[config.mk]
export PLATFORM = ihp-sg13g2
export DESIGN_NAME = writeback_arbiter
export DESIGN_NICKNAME = d
export VERILOG_FILES = /design/src/rtl/writeback_arbiter.sv
export SDC_FILE = /design/constraint.sdc
export NUM_CORES = 1
export LEC_CHECK = 0
export ABC_AREA = 1
export BUFFER_PORTS_ARGS = -buffer_cell sg13g2_buf_2
export CAP_MARGIN = 30
export CORE_UTILIZATION = 45
export CTS_BUF_LIST = sg13g2_buf_8
export DETAILED_ROUTE_END_ITERATION = 10
export MAX_ROUTING_LAYER = Metal4
export PLACE_DENSITY_LB_ADDON = 0.1
export SETUP_SLACK_MARGIN = 0.3
export SYNTH_ARGS = -nofsm -noshare
export SYNTH_HDL_FRONTEND = slang
export SYNTH_SLANG_ARGS = --single-unit
[constraint.sdc]
create_clock -name clk -period 2.2 [get_ports clk]
set_clock_uncertainty 0.1 [all_clocks]
set_input_delay 0.11 -clock clk [delete_from_list [all_inputs] [get_ports clk]]
set_output_delay 0.11 -clock clk [all_outputs]
set_load 0.02 [all_outputs]
[src/rtl/writeback_arbiter.sv]
// ---------------------------------------------------------------------------
// writeback_arbiter
//
// Merges ALU results and load results onto the single register-file write
// port (we3/a3/wd3). There is one write per cycle, chosen by fixed priority:
//   1. ALU result (rd != 0)
//   2. head of the 2-entry load FIFO (popped)
//   3. load result that bypasses an empty FIFO
// A load that cannot be written in the cycle it is accepted goes into the
// FIFO. Results with rd == 0 are dropped. A load with rd == 0 is still
// accepted, so it is consumed without being written.
//
// Handshake (load side): a load transfers on a rising edge of clk when
// mem_valid && mem_ready are both high. mem_ready depends only on state and
// rst. It never looks at mem_valid. The ALU side has no backpressure: an
// ALU result is taken in every cycle where alu_valid is high.
//
// Ports
//   clk, rst                       clock, synchronous active-high reset
//   alu_valid, alu_rd, alu_data    ALU result
//   mem_valid, mem_rd, mem_data    load result offered
//   mem_ready                      load accepted when mem_valid && mem_ready
//   we3, a3, wd3                   registered register-file write port
//   pend_cnt                       load FIFO occupancy (0..2)
//   stall_req                      FIFO full; upstream must hold alu_valid low
//
// Optional feature, macro WB_FORWARD_EN:
//   a1, a2                         read addresses to forward for
//   fwd1_hit/fwd1_data,
//   fwd2_hit/fwd2_data             newest pending value for a1/a2.
//                                  Priority: FIFO tail, FIFO head, write port.
// ---------------------------------------------------------------------------
module writeback_arbiter (
  input  logic        clk,
  input  logic        rst,
  input  logic        alu_valid,
  input  logic [5:0]  alu_rd,
  input  logic [31:0] alu_data,
  input  logic        mem_valid,
  input  logic [5:0]  mem_rd,
  input  logic [31:0] mem_data,
  output logic        mem_ready,
  output logic        we3,
  output logic [5:0]  a3,
  output logic [31:0] wd3,
  output logic [1:0]  pend_cnt,
  output logic        stall_req
`ifdef WB_FORWARD_EN
  ,
  input  logic [5:0]  a1,
  input  logic [5:0]  a2,
  output logic        fwd1_hit,
  output logic [31:0] fwd1_data,
  output logic        fwd2_hit,
  output logic [31:0] fwd2_data
`endif
);

  // FIFO storage. There is no reset here: the contents are only meaningful
  // where r_cnt says so.
  logic [5:0]  r_fifo_rd   [2];
  logic [31:0] r_fifo_data [2];
  logic        r_head;
  logic [1:0]  r_cnt;

  logic        w_fifo_empty;
  logic        w_fifo_full;
  logic        w_alu_take;
  logic        w_mem_acc;
  logic        w_mem_keep;
  logic        w_pop;
  logic        w_bypass;
  logic        w_push;
  logic        w_push_idx;
  logic        w_we_nxt;
  logic [5:0]  w_a_nxt;
  logic [31:0] w_d_nxt;

  assign w_fifo_empty = (r_cnt == 2'd0);
  assign w_fifo_full  = (r_cnt == 2'd2);

  assign mem_ready = !w_fifo_full && !rst;
  assign stall_req = w_fifo_full && !rst;
  assign pend_cnt  = r_cnt;

  // When rst is high, mem_ready is low. So nothing is accepted, pushed or
  // bypassed. The ALU path is blocked by the reset branch of the register.
  assign w_alu_take = alu_valid && (alu_rd != 6'd0);
  assign w_mem_acc  = mem_valid && mem_ready;
  assign w_mem_keep = w_mem_acc && (mem_rd != 6'd0);

  assign w_pop    = !w_alu_take && !w_fifo_empty;
  assign w_bypass = !w_alu_take && w_fifo_empty && w_mem_keep;
  assign w_push   = w_mem_keep && !w_bypass;

  // The slot after the last valid entry. Because the FIFO has depth 2, this
  // is head + cnt mod 2. A push can only happen when cnt < 2.
  assign w_push_idx = r_head ^ r_cnt[0];

  always_comb begin
    w_we_nxt = 1'b0;
    w_a_nxt  = a3;
    w_d_nxt  = wd3;
    if (w_alu_take) begin
      w_we_nxt = 1'b1;
      w_a_nxt  = alu_rd;
      w_d_nxt  = alu_data;
    end else if (w_pop) begin
      w_we_nxt = 1'b1;
      w_a_nxt  = r_fifo_rd[r_head];
      w_d_nxt  = r_fifo_data[r_head];
    end else if (w_bypass) begin
      w_we_nxt = 1'b1;
      w_a_nxt  = mem_rd;
      w_d_nxt  = mem_data;
    end
  end

  always_ff @(posedge clk) begin
    if (rst) begin
      we3    <= 1'b0;
      a3     <= 6'd0;
      wd3    <= 32'd0;
      r_cnt  <= 2'd0;
      r_head <= 1'b0;
    end else begin
      we3 <= w_we_nxt;
      a3  <= w_a_nxt;
      wd3 <= w_d_nxt;
      if (w_pop) begin
        r_head <= ~r_head;
      end
      if (w_push && !w_pop) begin
        r_cnt <= r_cnt + 2'd1;
      end else if (w_pop && !w_push) begin
        r_cnt <= r_cnt - 2'd1;
      end
    end
  end

  always_ff @(posedge clk) begin
    if (w_push) begin
      r_fifo_rd[w_push_idx]   <= mem_rd;
      r_fifo_data[w_push_idx] <= mem_data;
    end
  end

`ifdef WB_FORWARD_EN
  // The tail is the newest entry: head when cnt == 1, and head^1 when
  // cnt == 2. Checking the tail first makes the youngest value win when
  // both entries hold the same rd.
  logic w_tail_idx;
  assign w_tail_idx = r_head ^ r_cnt[1];

  function automatic logic [32:0] fwd_lookup(input logic [5:0] addr);
    logic [32:0] res;
    res = 33'd0;
    if (addr != 6'd0) begin
      if (!w_fifo_empty && (r_fifo_rd[w_tail_idx] == addr)) begin
        res = {1'b1, r_fifo_data[w_tail_idx]};
      end else if (!w_fifo_empty && (r_fifo_rd[r_head] == addr)) begin
        res = {1'b1, r_fifo_data[r_head]};
      end else if (we3 && (a3 == addr)) begin
        res = {1'b1, wd3};
      end
    end
    return res;
  endfunction

  always_comb begin
    {fwd1_hit, fwd1_data} = fwd_lookup(a1);
    {fwd2_hit, fwd2_data} = fwd_lookup(a2);
  end
`endif

endmodule

==> results of run 1 <==
-- logic make-up (layout without fill, tap and decap cells) --
family,after synthesis,count (layout),synth area share (%)
DFF,119,119,49.8
and+or+nand+nor,427,427,30.1
xor gates and xnor gates,1,1,0.124
AOI/OAI and AO/OA,135,135,10.5
buffers and inverters,104,367,9.41
other,1,119,0.0620
-- registers in the layout, summed over array words and instances (netlist names), named ones only --
signal / count
wd3: 32
r_fifo_data: 64
we3: 1
pend_cnt: 2
r_fifo_rd: 12
a3: 6
r_head: 1
-- layer usage --
| metal | global-route usage, % | up-vias |
|---|---|---|
| Metal2 | 22.0 | 2576 |
| Metal5 | - | - |
| Metal3 | 13.3 | 106 |
| Metal4 | 0.196 | 0 |
| Metal1 | - | 3263 |
-- power by group --
group	internal, W	switching (W)	total [W]
logic	0.000507	0.000528	0.00104
clock network	0.00164	0.000762	0.00240
registers	0.00370	0.000190	0.00389
-- worst register-to-register path, delay by kind of cell (launching register included) --
family	cells	stage delay, ps
buf+inv	5	800
simple gates	5	390
flops	1	270
-- metrics by stage --
| step | instance area, um^2 | utilization, % | cells |
|---|---|---|---|
| finish | 15500 | 60.9 | 1168 |
| global placement | 13400 | 52.7 | 1054 |
| global route | 15500 | 60.9 | 1168 |
| CTS | 15500 | 60.8 | 1166 |
| detailed placement | 13400 | 52.7 | 1054 |
| floorplan | 12600 | - | 905 |
-- how the worst max path moves through the flow --
stage,to,start,depth (start not counted),slack (ps)
finish,wd3[18]$_SDFFE_PP0P_,alu_rd[4],14,460
global route,wd3[17]$_SDFFE_PP0P_,alu_rd[4],14,340
floorplan,r_fifo_data[1][21]$_DFFE_PP_,pend_cnt[0]$_SDFFE_PP0P_,12,880
global placement,wd3[3]$_SDFFE_PP0P_,alu_rd[2],10,440
detailed placement,wd3[7]$_SDFFE_PP0P_,alu_rd[2],10,450
CTS,wd3[14]$_SDFFE_PP0P_,pend_cnt[0]$_SDFFE_PP0P_,10,440
-- placed cells by master, fill, tap and decap left out --
cell type,instances
a21oi_1,20
buf_1,81
buf_2,126
buf_4,1
buf_8,49
dfrbpq_1,119
dlygate4sd3_1,54
inv_1,54
inv_2,1
inv_4,1
nand2_1,184
nand2_2,12
nand2b_1,66
nand3_1,89
nand3b_1,1
nor2_1,32
nor2_2,3
nor2b_1,36
nor3_1,2
nor3_2,1
nor4_1,1
o21ai_1,115
tiehi,119
xnor2_1,1
-- final cells by class --
cell class              count  area (um^2)
flip-flops and latches    119         5830
repair buffers            262         2630
tie cells                 119          864
fillers                  1386         9980
clock buffers              49         1160
multi-input cells         563         4760
clock inverters             9         49.0
inverters                  47          263
-- repair_timing --
action | CTS | global route
endpoints found under the hold margin | 90 | 0
setup buffers | 0 | 2
hold buffers | 54 | 0
setup endpoints to repair | 0 | 5
gates resized for setup | 0 | 1
==> results_dict.tcl, run 1 <==
set metrics [dict create \
    run_status "finished with violations" \
    violations "max-fanout violations" \
    start_util_pct 45.8 \
    fin_crit_sh_pct 79.0 \
    syn_inst 787 \
    grt_start_max_net_pins 17 \
    yosysSeqAreaShare_pct 49.8 \
    postRouteAntennaNets 0 \
    netlist_area_um2 11700 \
    ys_warn_count 1 \
    synth_flop_cell "dfrbpq_1" \
    leakage_nw 725 \
    wl_metal2_um 13700 \
    critical_path.max_stage_delay_ps 380 \
    drt-initial-drc-count 292 \
    fin_ws_ps 461 \
    final_nets 1241 \
    synth.most_common_cell "nand2_1" \
    rsz0062_at_grt "false" \
    synth-seq-cells 119 \
    dieArea_um2 38500 \
    dr_wl_metal3_um 10300 \
    htreeDepth 5 \
    cp-start-kind "input pin" \
    grt_first_pass_wirelength_um 38900 \
    fp.dieH_um 196 \
    wl_per_cell_um 21.2 \
    finalMaxSlewViolations 0 \
    area_growth_pct 32.9 \
    nWellTaps 0 \
    crit_buf_inv 6 \
    overflow 0 \
    rows 42 \
    wl_metal4_um 692 \
    setup_tns_ps 0 \
    final-hold-violation-count 0 \
    ff2ff_path_depth 10 \
    drt_wl_total_um 24700 \
    worstPathCellList "dlygate4sd3_1 -> buf_2 -> nor2_1 -> nand3_1 -> nand2_1 -> buf_1 -> buf_1 -> buf_1 -> buf_1 -> nand3_1 -> nand2_1 -> nor2b_1 -> nand2_1 -> nand2_1" \
    via_per_inst 5.09 \
    whs_endpoint "wd3[16]$_SDFFE_PP0P_" \
    critPathSlowestCell "dlygate4sd3_1" \
    worstSetupPathType "input pin to register" \
    vias 5945 \
    yosysTopAreaCellShare_pct 49.8 \
    synth_common_cells "nand2_1 (184), dfrbpq_1 (119), o21ai_1 (115)" \
    rrSetupSlack_ps 510 \
    cp_top_family "buffers and inverters" \
    timing.slew.headroom_pct 87.6 \
    whs_ps 19.0 \
    dr.pass1.iters 4 \
    drive_above_1_share_pct 16.6 \
    worstPathArrival_ps 1820 \
    r2r-end "wd3[14]$_SDFFE_PP0P_" \
    worst_pin_slew_ps 310 \
    worstPathMaxFanout 8 \
    worst_ir_drop_vdd_mv 6.82 \
    clock_latency_ps 300 \
    clkSinkCount 119 \
    pin_count 123 \
    finalSetupViolCount 0 \
    hp-start "alu_data[16]" \
    synth_top_area_cell "dfrbpq_1" \
    gp_congestion 0.642 \
    netlist-cell-type-count 24 \
    cts_buffers 49 \
    diodes 0 \
    drc 0 \
    fp.dieW_um 196 \
    post-route-min-period_ps 1740 \
    reg2reg_from "pend_cnt[0]$_SDFFE_PP0P_" \
    grt_usage_pct 12.0 \
    cp-end-kind "register" \
    hpwl_um 18600 \
    io_buffers 122 \
    fanout_violations 1 \
    min_path_type "input pin to register" \
    total_power_w 0.00733 \
    post-place-ws_ps 448 \
    fmax_ghz 0.575 \
    p_per_area_nw_per_um2 471 \
    grt_pass1_vias 6130 \
    maxCapViolations 0 \
    cts-root-buf "buf_8" \
    min_path_cells 6 \
    ys_top_cells_by_area "dfrbpq_1 (50%), nand2_1 (11%), o21ai_1 (8.9%), nand3_1 (6.9%), nand2b_1 (5.1%)" \
    antenna_found_initial 0 \
    cts_tree "done" \
    core_um2 25500 \
    avgSynthCellArea_um2 14.9 \
    crit_required_ps 2280 \
    clockBufferDepth 3 \
    highest_layer "Metal4" \
    clk_pin_slew_ps 20 \
]
Power figures use the tool's default switching activity.
==> run 2: changes to the inputs <==
clock period = 1.4 ns   (was 2.2 ns; I/O delays follow)
==> results_dict.tcl, run 2 (same netlist as run 1, synthesis figures left out) <==
set metrics [dict create \
    run_status "finished with violations" \
    violations "max-fanout violations" \
    fp.dieW_um 196 \
    fin_ws_ps 146 \
    clkSinkCount 119 \
    rrSetupSlack_ps 150 \
    largest_register_ffs 64 \
    leakage_nw 633 \
    wl_metal2_um 14500 \
    dpl.cell_count 1066 \
    ff2ff_path_depth 13 \
    gp_congestion 0.649 \
    min_path_cells 5 \
    cts_buffers 49 \
    worst_pin_slew_ps 199 \
    rows 42 \
    critical_path.max_stage_delay_ps 210 \
    clockBufferDepth 3 \
    final_nets 1299 \
    dr.pass1.iters 4 \
    wl_per_cell_um 21.1 \
    fp.dieH_um 196 \
    p_per_area_nw_per_um2 666 \
    hpwl_um 18200 \
    fanout_violations 1 \
    cts-root-buf "buf_8" \
    top_register "r_fifo_data" \
    grt_usage_pct 12.3 \
    worst_ir_drop_vdd_mv 10.8 \
    pin_count 123 \
    htreeDepth 5 \
    drive_above_1_share_pct 27.5 \
    postRouteAntennaNets 0 \
    drc 0 \
    rsz0062_at_grt "true" \
    setup_tns_ps 0 \
    area_growth_pct 54.0 \
    core_um2 25500 \
    hp-start "mem_rd[4]" \
    drt-initial-drc-count 204 \
    cts_tree "done" \
    clk_pin_slew_ps 30 \
    worstSetupPathType "register to register" \
    cp-start-kind "register" \
    dieArea_um2 38500 \
    nWellTaps 0 \
    post-place-ws_ps -253 \
    via_per_inst 4.95 \
    dr_wl_metal3_um 11100 \
    vias 6068 \
    fin_crit_sh_pct 89.5 \
    layout_common_cells "buf_2 (143), nand2_1 (121), tiehi (119)" \
    overflow 0 \
    grt_pass1_vias 6333 \
    crit_required_ps 1480 \
    clock_latency_ps 300 \
    r2r-end "wd3[23]$_SDFFE_PP0P_" \
    reg2reg_from "pend_cnt[1]$_SDFFE_PP0P_" \
    cp-end-kind "register" \
    finalMaxSlewViolations 0 \
    finalSetupViolCount 0 \
    start_util_pct 45.8 \
    grt_start_max_net_pins 17 \
    whs_endpoint "a3[4]$_SDFFE_PP0P_" \
    io_buffers 122 \
    drt_wl_total_um 25900 \
    fmax_ghz 0.798 \
    fillers 1210 \
    worstPathCellList "inv_4 -> nor2_2 -> nor3_2 -> nand2_2 -> inv_4 -> nor2_2 -> buf_8 -> nor2_2 -> buf_2 -> buf_8 -> buf_16 -> nand2_2 -> nand2_2" \
    wl_metal4_um 330 \
    maxCapViolations 0 \
    critPathSlowestCell "dfrbpq_2" \
    largestRegisters "r_fifo_data x64, wd3 x32, r_fifo_rd x12" \
    post-route-min-period_ps 1250 \
    highest_layer "Metal4" \
    diodes 0 \
    timing.slew.headroom_pct 92.1 \
    grt_first_pass_wirelength_um 40200 \
    final_common_cell "buf_2" \
    min_path_type "input pin to register" \
    worstPathMaxFanout 8 \
    whs_ps 27.9 \
    fin_cells 1227 \
    final-hold-violation-count 0 \
    antenna_found_initial 0 \
    worstPathArrival_ps 1330 \
]
==> run 2: changes by cell type in the layout (fill, tap and decap cells not counted), sizes merged <==
cell and change:
buf +32, dlygate4sd3 +26, inv +1
==> run 2: layout make-up <==
cell class	count	area [um^2]	area share [%]
sequential	119	5830	32.4
inverter	47	267	1.48
clock inverter	10	54.4	0.302
clock buffer	49	1160	6.41
multi-input combinational	563	5010	27.8
tie	119	864	4.79
timing repair buffer	320	4840	26.8
==> run 2: power breakdown <==
group          total (W)  internal [W]  switching (W)
logic            0.00206       0.00114       0.000922
clock network    0.00380       0.00258        0.00123
registers        0.00613       0.00582       0.000312
==> run 2: metal layers <==
layer / vias up / track usage, %
Metal4: 0 / 0
Metal5: - / -
Metal2: 2604 / 22.5
Metal1: 3389 / -
Metal3: 75 / 13.9
==> run 2: worst max-delay path: cells and delay by family, from the launching register on <==
family | cells | cell delay (ps)
buffers and inverters | 6 | 410
flip-flops | 1 | 210
AND/OR/NAND/NOR | 7 | 400
==> run 2: repair_timing <==
item	CTS	global route
setup endpoints to repair	118	120
setup buffers	17	5
hold buffers	80	0
endpoints found under the hold margin	114	0
gates resized for setup	102	74
gates cloned	0	0
pin swaps	18	18
==> run 2: how the worst max path moves through the flow <==
stage | start | endpoint | cells after the start
after floorplan | pend_cnt[0]$_SDFFE_PP0P_ | r_fifo_data[1][20]$_DFFE_PP_ | 11
final | pend_cnt[1]$_SDFFE_PP0P_ | wd3[23]$_SDFFE_PP0P_ | 13
after detailed placement | alu_rd[2] | wd3[6]$_SDFFE_PP0P_ | 12
after global placement | alu_rd[1] | a3[1]$_SDFFE_PP0P_ | 10
after global routing | pend_cnt[1]$_SDFFE_PP0P_ | wd3[7]$_SDFFE_PP0P_ | 13
after CTS | pend_cnt[1]$_SDFFE_PP0P_ | wd3[23]$_SDFFE_PP0P_ | 13
==> run 2: per-stage QoR <==
step	total power, W	utilization, %	area, um^2
final	0.0120	70.6	18000
after global routing	0.0125	70.6	18000
after CTS	0.0119	67.8	17300
after detailed placement	0.00773	53.9	13800
after global placement	0.00769	53.8	13700
after floorplan	0.00731	-	12800
==> run 3: changes to the inputs <==
clock period = 1.5 ns   (was 1.4 ns; I/O delays follow)
==> results_dict.tcl, run 3 (same netlist as run 1, synthesis figures left out) <==
set metrics [dict create \
    run_status "finished with violations" \
    violations "max-fanout violations" \
    final_area_um2 17200 \
    post-route-min-period_ps 1270 \
    pwr-share-seq_pct 51.8 \
    rrSetupSlack_ps 230 \
    finalMaxSlewViolations 0 \
    fp.dieW_um 196 \
    drive_above_1_share_pct 23.0 \
    grt_start_max_net_pins 17 \
    worst_pin_slew_ps 198 \
    p_int_w 0.00879 \
    fanout_violations 1 \
    pin_count 123 \
    antenna_found_initial 0 \
    gp_congestion 0.659 \
    io_buffers 122 \
    largest_register_ffs 64 \
    final_nets 1301 \
    dr.pass1.iters 4 \
    comb_power_share_pct 16.1 \
    drt-initial-drc-count 239 \
    nWellTaps 0 \
    cts_tree "done" \
    hpwl_um 18500 \
    crit_required_ps 1570 \
    worstPathArrival_ps 1340 \
    worstPathMaxFanout 6 \
    whs_endpoint "a3[1]$_SDFFE_PP0P_" \
    top_register "r_fifo_data" \
    cts-root-buf "buf_8" \
    postPlaceCellArea_um2 13700 \
    worst_ir_drop_vdd_mv 20.6 \
    fin_crit_sh_pct 84.4 \
    overflow 0 \
    hp-start "alu_rd[1]" \
    start_util_pct 45.8 \
    worstSetupPathType "register to register" \
    rows 42 \
    layout_common_cells "nand2_1 (170), buf_2 (146), tiehi (119)" \
    clockBufferDepth 3 \
    ff2ff_path_depth 10 \
    fp.dieH_um 196 \
    area_growth_pct 47.0 \
    p_per_area_nw_per_um2 642 \
    leakage_nw 655 \
    core_um2 25500 \
    grt_pass1_vias 6450 \
    grt_first_pass_wirelength_um 40000 \
    clk_pin_slew_ps 20 \
    grt_usage_pct 12.3 \
    diodes 0 \
    switchingPower_w 0.00225 \
    vias 6078 \
    rsz0062_at_grt "true" \
    min_path_type "input pin to register" \
    postRouteAntennaNets 0 \
    largestRegisters "r_fifo_data x64, wd3 x32, r_fifo_rd x12" \
    reg2reg_from "pend_cnt[0]$_SDFFE_PP0P_" \
    drc 0 \
    clock_latency_ps 300 \
    final_common_cell "nand2_1" \
    via_per_inst 4.95 \
    r2r-end "r_fifo_data[1][13]$_DFFE_PP_" \
    cp-end-kind "register" \
    dpl.cell_count 1064 \
    fmax_ghz 0.790 \
    wl_per_cell_um 20.9 \
    maxCapViolations 0 \
    clockPowerShare_pct 32.1 \
    cp-start-kind "register" \
    finalSetupViolCount 0 \
    swShare_pct 20.4 \
    cts_buffers 49 \
    final-hold-violation-count 0 \
    clkSinkCount 119 \
    timing.slew.headroom_pct 92.1 \
    min_path_cells 6 \
    utilization_pct 67.4 \
    fin_cells 1228 \
    drt_wl_total_um 25700 \
    htreeDepth 5 \
    dieArea_um2 38500 \
]
run 3: cell count changes in the layout (fill, tap and decap cells not counted), sizes merged:
cell / before / now
buf: 289 / 294
inv: 57 / 56
dlygate4sd3: 80 / 77
run 3: through the flow:
stage	total power (W)	setup WS, ps	TNS [ps]	hold slack, ps
finish	0.0110	235	0	25.4
CTS	0.0109	254	0	-96.6
global placement	0.00717	-5.67	-14.2	176
detailed placement	0.00720	-33.8	-368	179
global route	0.0115	185	0	15.0
floorplan	0.00678	225	0	98.6
run 3: worst max path at each step:
stage                                   from                      endpoint  slack, ps  cells past startpoint
CTS                 pend_cnt[1]$_SDFFE_PP0P_  r_fifo_data[0][18]$_DFFE_PP_        250                     11
global placement                   alu_rd[2]   r_fifo_data[1][9]$_DFFE_PP_         -6                     10
global route        pend_cnt[1]$_SDFFE_PP0P_  r_fifo_data[1][15]$_DFFE_PP_        180                     10
detailed placement                 alu_rd[2]  r_fifo_data[1][11]$_DFFE_PP_        -30                     10
finish              pend_cnt[0]$_SDFFE_PP0P_  r_fifo_data[1][13]$_DFFE_PP_        230                     10
floorplan           pend_cnt[0]$_SDFFE_PP0P_  r_fifo_data[1][20]$_DFFE_PP_        230                     11
run 3: critical path: stages (launching register included):
cell,delay (ps)
dfrbpq_2,200
nor2_2,50
nor3_2,90
nand2_2,90
inv_4,40
nand3b_1,110
buf_4,130
buf_16,90
buf_2,80
buf_8,70
o21ai_1,80
run 3: routing by layer:
metal	share of wire, %	vias to the layer above	track usage, %	routed length [um]
Metal1	-	3384	-	-
Metal2	55	2633	21.9	14100
Metal5	0	-	-	0
Metal3	44	61	14.4	11300
Metal4	1.3	0	0	335
run 3: layout make-up:
class | count | area [um^2]
clock buffer | 49 | 1160
clock inverter | 9 | 49.0
fill | 1293 | 8330
inverter | 47 | 267
multi-input combinational | 563 | 4840
sequential | 119 | 5840
tie | 119 | 864
timing repair buffer | 322 | 4190
run 3: power groups by stage:
stage | combinational [W] | clock, W | sequential, W
floorplan | 0.00105 | 0 | 0.00572
global placement | 0.00144 | 0 | 0.00573
detailed placement | 0.00146 | 0 | 0.00574
CTS | 0.00165 | 0.00359 | 0.00571
global route | 0.00198 | 0.00376 | 0.00578
finish | 0.00178 | 0.00354 | 0.00572
run 3: repair_timing:
action	in CTS	in global routing
endpoints found under the hold margin	110	3
pin swaps	11	23
hold buffers	75	2
setup buffers	17	12
gates resized for setup	58	72
setup endpoints to repair	113	110
